**src/rtl/multicycle_control.sv**
```systemverilog
// Multicycle MIPS-style control unit: Moore FSM with registered state-decoded outputs.
// Define MULTICYCLE_BNE_EN to add the BRANCH_NE state (op 000101).
module multicycle_control #(
    parameter int OPW = 6
) (
    input  logic           clk,
    input  logic           rst_n,
    input  logic [OPW-1:0] op,
    input  logic [OPW-1:0] funct,
    input  logic           zero,
    input  logic           mem_ready,
    output logic           iord,
    output logic           mem_write,
    output logic           ir_write,
    output logic           reg_dst,
    output logic           mem_to_reg,
    output logic           reg_write,
    output logic           alu_src_a,
    output logic [1:0]     alu_src_b,
    output logic [2:0]     alu_control,
    output logic [1:0]     pc_src,
    output logic           pc_en,
    output logic [3:0]     state
);

    typedef enum logic [3:0] {
        FETCH     = 4'd0,
        DECODE    = 4'd1,
        MEMADR    = 4'd2,
        MEMRD     = 4'd3,
        MEMWB     = 4'd4,
        MEMWR     = 4'd5,
        EXEC      = 4'd6,
        ALUWB     = 4'd7,
        BRANCH    = 4'd8,
        ADDIEX    = 4'd9,
        ADDIWB    = 4'd10,
        JUMP      = 4'd11,
        BRANCH_NE = 4'd12
    } state_t;

    typedef struct packed {
        logic       iord;
        logic       mem_write;
        logic       reg_dst;
        logic       mem_to_reg;
        logic       reg_write;
        logic       alu_src_a;
        logic [1:0] alu_src_b;
        logic [2:0] alu_control;
        logic [1:0] pc_src;
    } ctrl_t;

    localparam logic [OPW-1:0] OP_LW   = OPW'(6'b100011);
    localparam logic [OPW-1:0] OP_SW   = OPW'(6'b101011);
    localparam logic [OPW-1:0] OP_RTYP = OPW'(6'b000000);
    localparam logic [OPW-1:0] OP_BEQ  = OPW'(6'b000100);
    localparam logic [OPW-1:0] OP_ADDI = OPW'(6'b001000);
    localparam logic [OPW-1:0] OP_J    = OPW'(6'b000010);
`ifdef MULTICYCLE_BNE_EN
    localparam logic [OPW-1:0] OP_BNE  = OPW'(6'b000101);
`endif

    state_t cur_state;
    state_t nxt_state;
    ctrl_t  ctrl;

    // Outputs that depend on state alone; everything not set stays 0 with an add ALU op.
    function automatic ctrl_t ctrl_of(input state_t s);
        ctrl_t c;
        c = '0;
        c.alu_control = 3'b010;
        case (s)
            FETCH:  c.alu_src_b = 2'b01;
            DECODE: c.alu_src_b = 2'b11;
            MEMADR: begin
                c.alu_src_a = 1'b1;
                c.alu_src_b = 2'b10;
            end
            MEMRD:  c.iord = 1'b1;
            MEMWB: begin
                c.mem_to_reg = 1'b1;
                c.reg_write  = 1'b1;
            end
            MEMWR: begin
                c.iord      = 1'b1;
                c.mem_write = 1'b1;
            end
            EXEC:   c.alu_src_a = 1'b1;
            ALUWB: begin
                c.reg_dst   = 1'b1;
                c.reg_write = 1'b1;
            end
            BRANCH: begin
                c.alu_src_a   = 1'b1;
                c.alu_control = 3'b110;
                c.pc_src      = 2'b01;
            end
`ifdef MULTICYCLE_BNE_EN
            BRANCH_NE: begin
                c.alu_src_a   = 1'b1;
                c.alu_control = 3'b110;
                c.pc_src      = 2'b01;
            end
`endif
            ADDIEX: begin
                c.alu_src_a = 1'b1;
                c.alu_src_b = 2'b10;
            end
            ADDIWB: c.reg_write = 1'b1;
            JUMP:   c.pc_src = 2'b10;
            default: ;
        endcase
        return c;
    endfunction

    function automatic logic [2:0] alu_of_funct(input logic [OPW-1:0] f);
        logic [2:0] a;
        case (f)
            OPW'(6'b100000): a = 3'b010;
            OPW'(6'b100010): a = 3'b110;
            OPW'(6'b100100): a = 3'b000;
            OPW'(6'b100101): a = 3'b001;
            OPW'(6'b101010): a = 3'b111;
            default:         a = 3'b010;
        endcase
        return a;
    endfunction

    always_comb begin
        nxt_state = FETCH;
        case (cur_state)
            FETCH:  nxt_state = mem_ready ? DECODE : FETCH;
            DECODE: begin
                if (op == OP_LW || op == OP_SW) nxt_state = MEMADR;
                else if (op == OP_RTYP)         nxt_state = EXEC;
                else if (op == OP_BEQ)          nxt_state = BRANCH;
                else if (op == OP_ADDI)         nxt_state = ADDIEX;
                else if (op == OP_J)            nxt_state = JUMP;
`ifdef MULTICYCLE_BNE_EN
                else if (op == OP_BNE)          nxt_state = BRANCH_NE;
`endif
                else                            nxt_state = FETCH;
            end
            MEMADR: nxt_state = (op == OP_LW) ? MEMRD : MEMWR;
            MEMRD:  nxt_state = mem_ready ? MEMWB : MEMRD;
            MEMWR:  nxt_state = mem_ready ? FETCH : MEMWR;
            EXEC:   nxt_state = ALUWB;
            ADDIEX: nxt_state = ADDIWB;
            default: nxt_state = FETCH;
        endcase
    end

    // The control word is registered together with the state so it tracks the new state exactly.
    always_ff @(posedge clk or negedge rst_n) begin
        if (!rst_n) begin
            cur_state <= FETCH;
            ctrl      <= ctrl_of(FETCH);
        end else begin
            cur_state <= nxt_state;
            ctrl      <= ctrl_of(nxt_state);
        end
    end

    // Enables that follow mem_ready/zero within the cycle; rst_n gates them while reset is held.
    always_comb begin
        pc_en = 1'b0;
        case (cur_state)
            FETCH:     pc_en = mem_ready;
            BRANCH:    pc_en = zero;
            JUMP:      pc_en = 1'b1;
`ifdef MULTICYCLE_BNE_EN
            BRANCH_NE: pc_en = ~zero;
`endif
            default:   pc_en = 1'b0;
        endcase
        pc_en = pc_en & rst_n;
    end

    assign ir_write    = rst_n & mem_ready & (cur_state == FETCH);
    assign iord        = ctrl.iord;
    assign mem_write   = ctrl.mem_write;
    assign reg_dst     = ctrl.reg_dst;
    assign mem_to_reg  = ctrl.mem_to_reg;
    assign reg_write   = ctrl.reg_write;
    assign alu_src_a   = ctrl.alu_src_a;
    assign alu_src_b   = ctrl.alu_src_b;
    assign alu_control = (cur_state == EXEC) ? alu_of_funct(funct) : ctrl.alu_control;
    assign pc_src      = ctrl.pc_src;
    assign state       = cur_state;

endmodule

```
**config.mk**
```make
export PLATFORM = asap7
export DESIGN_NAME = multicycle_control
export DESIGN_NICKNAME = d
export VERILOG_FILES = /design/src/rtl/multicycle_control.sv
export SDC_FILE = /design/constraint.sdc
export NUM_CORES = 1
export LEC_CHECK = 0
export ABC_AREA = 1
export BUFFER_PORTS_ARGS = -buffer_cell BUFx2_ASAP7_75t_R
export CAP_MARGIN = 40
export CORE_UTILIZATION = 52
export CORNER = BC
export DETAILED_ROUTE_END_ITERATION = 7
export GPL_ROUTABILITY_DRIVEN = 0
export PLACE_DENSITY = 0.81
export SKIP_CTS_REPAIR_TIMING = 1
export SYNTH_ARGS = -nofsm -noshare
export SYNTH_HDL_FRONTEND = slang
export SYNTH_SLANG_ARGS = --single-unit
export TNS_END_PERCENT = 50
```
**constraint.sdc**
```tcl
# times in ps, capacitances in fF
create_clock -name clk -period 210 [get_ports clk]
set_clock_uncertainty 5 [all_clocks]
set_input_delay 31.5 -clock clk [delete_from_list [all_inputs] [get_ports clk]]
set_output_delay 31.5 -clock clk [all_outputs]
set_load 2 [all_outputs]
```
### After elaboration in Yosys (flattened, before gate mapping)

Cells that the tools add are included.

| word-level totals | value |
|---|---|
| input bits | 16 |
| flip-flop bits (word level) | 17 |
| word-level logic and storage cells | 71 |
| output and inout bits | 19 |

| cells by class | value |
|---|---|
| eq/ne operators | 28 |
| muxes and demuxes | 22 |
| reduce and logical (&&, ||, !) cells | 8 |
| bitwise gates (word level) | 3 |

Operators by type and width:

| kind | number |
|---|---|
| equality test 6 bit (second input constant) | 6 |
| equality test 4 bit (second input constant) | 7 |
| one-hot mux 4 bit (7 select lines) | 1 |
| equality test 4 x 3 -> 1 bit (second input constant) | 6 |
| two-way mux 4 bit | 5 |
| equality test 4 x 2 -> 1 bit (second input constant) | 4 |
| two-way mux 3 bit | 5 |
| one-hot mux 3 bit (4 select lines) | 1 |
| equality test 4 x 1 -> 1 bit (second input constant) | 2 |
| zero test 4 bit | 2 |
| two-way mux 1 bit | 7 |
| equality test 6 x 2 -> 1 bit (second input constant) | 1 |
| equality test 6 x 3 -> 1 bit (second input constant) | 1 |
| equality test 6 x 4 -> 1 bit (second input constant) | 1 |
| zero test 6 bit | 1 |
| one-hot mux 2 bit (3 select lines) | 1 |
| one-hot mux 2 bit (2 select lines) | 1 |
| OR reduction 2 bit | 2 |
| OR reduction 4 bit | 1 |
| bitwise AND 1 bit | 3 |
| one-hot mux 1 bit (3 select lines) | 1 |
| OR reduction 3 bit | 1 |
| logical OR 1 bit | 1 |

### Logic depth before layout (Yosys ltp)

Gate-level depths: netlist of the first run.

| logic depth | value |
|---|---|
| word-level depth | 10 |
| mapped depth | 10 |
| depth with buffers taken out | 10 |

### Worst setup path after synthesis of the first run

No wires, ideal clock.

| path | value |
|---|---|
| kind | register to register |
| from | reg cur_state[1], in the netlist state[1] |
| to | reg ctrl (netlist bit iord) |
| period minus slack after synthesis | 193.7 ps |
| buffers on the path | 0 |
| required time | 189.9 ps |
| stages on the path, launching flop included | 11 |
| data arrival time | 173.7 ps |
| library setup time | 15.1 ps |
| path slack | 16.3 ps |
| cell sequence | DFFASRHQNx1 -> INVx5 -> NOR2x2 -> NAND2x2 -> INVx5 -> OAI21x1 -> NAND2x1 -> NOR2x2 -> NOR2x1 -> NAND2x1 -> NAND2x1 |

| on the way | value |
|---|---|
| longest elaborated chain between the ends | 5 |
| elaborated cells on any way between the ends | 12 |
| classes of those cells | eq/ne: 8; mux: 2; reduce/logical: 2 |

RTL lines:

| element | RTL line | source |
|---|---|---|
| from (decl) | 64 | `state_t cur_state;` |
| from (signal assigned) | 160 | `cur_state <= nxt_state;` |
| equality test 4 bit, or another cell as far along | 132 | `case (cur_state)` |
| one-hot mux 4 bit (7 select lines) * | 132 |  |
| equality test 4 x 3 -> 1 bit or equality test 4 x 2 -> 1 bit (tied branches) | 73 | `case (s)` |
| OR reduction 2 bit (no line) * | - |  |
| two-way mux 1 bit * | 73 |  |
| to (signal assigned) | 158 | `ctrl <= ctrl_of(FETCH);` |
| to (signal assigned) | 161 | `ctrl <= ctrl_of(nxt_state);` |
| to (decl) | 66 | `ctrl_t ctrl;` |

Every way passes the cells marked *; elsewhere a longest branch is shown, timed or not.

### Final worst setup path of the first run

| path | value |
|---|---|
| from | reg cur_state[0], in the netlist state[0] |
| to | out alu_control[2] |

| on the way | value |
|---|---|
| longest elaborated chain between the ends | 2 |

RTL lines:

| element | RTL line | source |
|---|---|---|
| equality test 4 x 3 -> 1 bit | 188 | `assign alu_control = (cur_state == EXEC) ? alu_of_funct(funct) : ctrl.alu_control;` |
| two-way mux 3 bit | 188 |  |
| to (decl) | 20 | `output logic [2:0] alu_control,` |

No other way between the ends.

==> impl_metrics.yaml, run 1 <==
sta:
  grt_setup_unrepaired: "yes"
  fmax_mhz: 4610
  final.min_clock_period_ps: 217
  fin_crit_sh_pct: 103
  worstMarginPinSlew_ps: 49.9
  relSlewSlack_pct: 84.4
  tns_ps: -24.2
  final_hold_viol_count: 0
  slew_viol_final: 0
  hold_slack_ps: 9.08
  fin_ws_ps: -6.84
  setup_viol: 4
drt:
  drtIter0Drc: 1
  vias: 1192
  drt_wl_total_um: 282
  wl_per_cell_um: 1.21
  drt-pass1-iter-count: 3
  drtAntennaViolNets: 0
  vias_per_cell: 5.12
  drc: 0
critical_path:
  slowest_stage: "DFFASRHQNx1"
  path_cells: "INVx2 > NOR2x2 > NAND2x2 > INVx2 > AND2x4 > AOI21x1 > BUFx3"
  endpoint_kind: "output port"
  required_ps: 174
  worst_setup_path_start_kind: "flip-flop"
  worst_path_dominant_cell_family: "flip-flops"
  cp.arrival_ps: 180
  crit_fanout: 4
  slowest_delay_ps: 59
  cp_common_cell: "INVx2"
  criticalPathCategory: "flip-flop to output port"
  worst-path-buf-inv: 3
clock_tree:
  clock_path_buffers: 2
  cts.reportedPaths.clkPinSlew_ps: 20
  cts_root_buf: "BUFx2"
  cts_tree: "built"
  cts_buffers: 3
  cts_sinks: 14
  h-tree-depth: 1
  clock_latency_ps: 32
cells_and_area:
  nNetsFinal: 212
  fillers: 160
  instances_no_fill: 233
  drive_gt1_share_pct: 41.0
  syn2layout_area_growth_pct: 42.6
  final_util_pct: 78.7
  antenna_cells: 0
  largest_register_ffs: 4
outcome:
  violations: "setup timing"
  status: "finished, violations left"
global_routing:
  grt_pass1_wl_um: 420
  gr-total-overflow: 0
  grt_max_degree: 17
  grt.total_usage_pct: 6.26
  grt_pass1_vias: 1107
synth:
  dominantRegCellSynth: "DFFASRHQNx1"
  synth-seq-area-share_pct: 35.4
  ys_warn_count: 1
  netlist_instances: 127
  ys_seq_elements: 14
  async_reset_ff_share_pct: 100
  synth_area_leader_cell: "DFFASRHQNx1"
  synth.area.top_cells: "DFFASRHQNx1, NOR2x1, NAND2x1"
  synth_top_area_share_pct: 35.4
  synth.distinct_cells: 20
  syn_area_um2: 15.0
  syn_area_per_cell_um2: 0.118
  synth_common_cells: "INVx1, NOR2x1, NAND2x1"
  synth.most_common_cell: "INVx1"
power_and_ir_drop:
  p_comb_share_pct: 47.6
  irDropWorstVdd_v: 0.00718
  seqPwrFrac_pct: 28.4
  pwr-share-clk_pct: 24.0
  p_int_uw: 180
  p_switching_uw: 129
  switching_share_pct: 41.8
  power.density_mw_per_mm2: 14500
  leakage_uw: 0.0133
die:
  die_h_um: 7.37
  die_w_um: 7.37
  io_pins: 35
  rows: 19
  core_area_um2: 27.1
  start_util_pct: 55.2
  die_area_um2: 54.3
placed_design:
  dp_hpwl_um: 221
  io_buffers: 34
  dp.cells: 213
  dp_slack_ps: 7.87
run:
  max_cap_violations: 0
min_path:
  hold_path.class: "input pin to asynchronous set/reset pin"
-- per-layer routing --
metal / up-vias / wire, um / global-route usage (%)
M3: 58 / 148 / 13.6
M5: 0 / 20 / 3.83
M2: 616 / 87 / 10.7
M1: 496 / - / -
M7: - / 0 / 0
M4: 22 / 25 / 2.47
M6: 0 / 0 / 0
-- cell usage in the layout, fill, tap and decap left out, drive strengths merged --
cell type  count
NOR2          27
AND2           7
AOI22          1
AOI21          3
AND3           2
NAND2         24
AO21           5
AND5           1
DFFASRHQN     14
OAI21          5
OR2            2
INV           31
NAND3          3
TIEHI         14
BUF           55
OR5            1
-- cell families (layout without fill, tap and decap cells) --
logic type / Yosys count / in the layout / synth area share, %
and+or+nand+nor: 67 / 67 / 44.1
DFF: 14 / 14 / 35.4
other: 1 / 14 / 0.292
AOI/OAI and AO/OA: 14 / 14 / 10.1
buffers and inverters: 31 / 86 / 10.1
-- worst register-to-register path: stages, from the launching register on --
cell	delay, ps
DFFASRHQNx1	59
BUFx3	24
NOR2x2	16
NAND2x2	12
INVx5	12
OAI21x1	16
NAND2x1	16
NOR2x2	16
NOR2x1	12
NAND2x1	8
NAND2x1	8
-- cell type report --
| type | instances | area, um^2 | area share, % |
|---|---|---|---|
| clock buffer | 4 | 0.394 | 1.84 |
| inverter | 31 | 1.53 | 7.16 |
| multi-input combinational | 81 | 8.41 | 39.4 |
| sequential | 14 | 5.31 | 24.8 |
| tap | 38 | 1.11 | 5.18 |
| tie | 14 | 0.612 | 2.86 |
| timing repair buffer | 51 | 4.01 | 18.8 |
-- final timing paths --
path | startpoint | to | slack [ps] | cells past startpoint
max reg2reg | state[0]$_DFF_PN0_ | iord$_DFF_PN0_ | -5 | 10
min | rst_n | pc_src[1]$_DFF_PN0_ | 9 | 2
min reg2reg | state[2]$_DFF_PN0_ | mem_to_reg$_DFF_PN0_ | 69 | 3
min in group clk | mem_ready | mem_to_reg$_DFF_PN0_ | 11 | 3
max in group asynchronous | rst_n | alu_src_b[0]$_DFF_PN1_ | 163 | 2
max | state[0]$_DFF_PN0_ | alu_control[2] | -7 | 7
-- power groups by stage --
stage,logic (uW),registers (uW),clock network (uW)
finish,147,87.7,74.1
global route,154,88.5,77.7
CTS,122,90.4,74.6
detailed placement,122,92.5,0
global placement,121,91.8,0
floorplan,91.0,91.6,0
-- per-stage QoR --
stage | total power, uW | cell area (um^2)
detailed placement | 214 | 19.2
global route | 320 | 21.4
CTS | 287 | 19.6
global placement | 213 | 19.2
floorplan | 183 | 15.6
finish | 309 | 21.4
(Power assumes the default switching activity.)
==> run 2: changes to the inputs <==
==> constraint.sdc (replaced) <==
# times in ps, capacitances in fF
create_clock -name clk -period 210 [get_ports clk]
set_clock_uncertainty 5 [all_clocks]
set_input_delay 42 -clock clk [delete_from_list [all_inputs] [get_ports clk]]
set_output_delay 42 -clock clk [all_outputs]
set_load 2 [all_outputs]
==> impl_metrics.yaml, run 2 (synthesis results as in run 1) <==
critical_path:
  crit_fanout: 5
  r2r-end: "iord$_DFF_PN0_"
  cp.arrival_ps: 180
  r2r_cells: 11
  required_ps: 163
  endpoint_kind: "output port"
  criticalPathCategory: "flip-flop to output port"
  worst_setup_path_start_kind: "flip-flop"
  r2r_setup_slack_ps: 2
  r2r-start: "state[1]$_DFF_PN0_"
drt:
  vias: 1203
  drc: 0
  drt-pass1-iter-count: 4
  drtAntennaViolNets: 0
  wl_per_cell_um: 1.30
  dr_wl_m4_um: 26
  drt_wl_total_um: 302
  vias_per_cell: 5.19
  drtIter0Drc: 13
  routed-wl-m3_um: 155
  wirelength_m2_um: 96
clock_tree:
  cts.reportedPaths.clkPinSlew_ps: 19
  h-tree-depth: 1
  cts_root_buf: "BUFx2"
  cts_sinks: 14
  cts_buffers: 3
  clock_latency_ps: 31
  clock_path_buffers: 2
  cts_tree: "built"
placed_design:
  dp_hpwl_um: 239
  placed_area_um2: 19.6
  io_buffers: 34
  dp.cells: 217
sta:
  final_hold_viol_count: 0
  fin_crit_sh_pct: 108
  slew_viol_final: 0
  fin_ws_ps: -16.6
  final.min_clock_period_ps: 227
  grt_setup_unrepaired: "yes"
  relSlewSlack_pct: 87.3
  worstMarginPinSlew_ps: 40.7
  hold_slack_ps: 9.22
  fmax_mhz: 4410
  setup_viol: 5
cells_and_area:
  fin_area_um2: 21.2
  fillers: 148
  syn2layout_area_growth_pct: 41.2
  drive_gt1_share_pct: 39.7
  final_util_pct: 78.0
  antenna_cells: 0
  final_cell_mix: "BUFx2, INVx1, NOR2x1, NAND2x1, BUFx3"
  mostFrequentLayoutCell: "BUFx2"
  nNetsFinal: 211
  largest_register_ffs: 4
  instances_no_fill: 232
die:
  die_h_um: 7.37
  die_w_um: 7.37
  die_area_um2: 54.3
  rows: 19
  core_area_um2: 27.1
  io_pins: 35
  start_util_pct: 55.2
outcome:
  status: "finished, violations left"
  violations: "setup timing"
run:
  max_cap_violations: 0
global_routing:
  grt_max_degree: 13
  grt_pass1_vias: 1157
  grt_pass1_wl_um: 461
  grtUsagem3_pct: 14.5
  grt.total_usage_pct: 6.82
  busiest_layer: "M3"
  gr-total-overflow: 0
  m2_usage_pct: 12.5
  grt_use_m4_pct: 2.15
power_and_ir_drop:
  leakage_uw: 0.0129
  irDropWorstVdd_v: 0.00717
  power.density_mw_per_mm2: 14500
  fin_total_pwr_uw: 306
min_path:
  hold_path.class: "input pin to asynchronous set/reset pin"
run 2: cell types whose count changed in the layout (fill, tap and decap cells not counted), sizes merged:
cell and delta:
BUF -1
run 2: worst max-delay path, stage by stage, from the launching register on:
cell         delay, ps
DFFASRHQNx1         57
AND2x4              24
NAND2x2             10
NOR2x1               9
AND2x2              17
AO21x1              15
BUFx3               14
run 2: layout make-up:
| cell class | count | area (um^2) | share of cell area [%] |
|---|---|---|---|
| Inverter | 31 | 1.53 | 7.23 |
| Timing Repair Buffer | 50 | 3.92 | 18.5 |
| Multi-Input combinational cell | 81 | 8.30 | 39.2 |
| Tap cell | 38 | 1.11 | 5.23 |
| Clock buffer | 4 | 0.394 | 1.86 |
| Tie cell | 14 | 0.612 | 2.89 |
| Sequential cell | 14 | 5.31 | 25.1 |
run 2: per-layer routing:
layer | up-vias | part of all wire, %
M1 | 494 | -
M2 | 626 | 32
M3 | 60 | 51
M4 | 23 | 8.6
M5 | 0 | 7.9
M6 | 0 | 0
M7 | - | 0
run 2: report_power, final:
group | internal (uW) | switching, uW
clock network | 40.6 | 33.3
registers | 79.2 | 6.17
logic | 59.8 | 87.2
run 2: worst max path at each step:
stage	endpoint	depth (start not counted)	from	slack (ps)
finish	pc_en	6	state[2]$_DFF_PN0_	-17
global route	pc_en	6	state[2]$_DFF_PN0_	-23
CTS	alu_control[2]	6	state[1]$_DFF_PN0_	-29
detailed placement	iord$_DFF_PN0_	10	state[1]$_DFF_PN0_	5
global placement	iord$_DFF_PN0_	10	state[1]$_DFF_PN0_	10
floorplan	alu_control[2]	6	state[0]$_DFF_PN0_	14
run 2: stage by stage:
step	TNS [ps]	setup slack [ps]
after floorplan	0	14.4
after global placement	0	9.76
after detailed placement	0	5.36
after CTS	-113	-28.6
after global routing	-90.9	-22.5
final	-51.4	-16.6
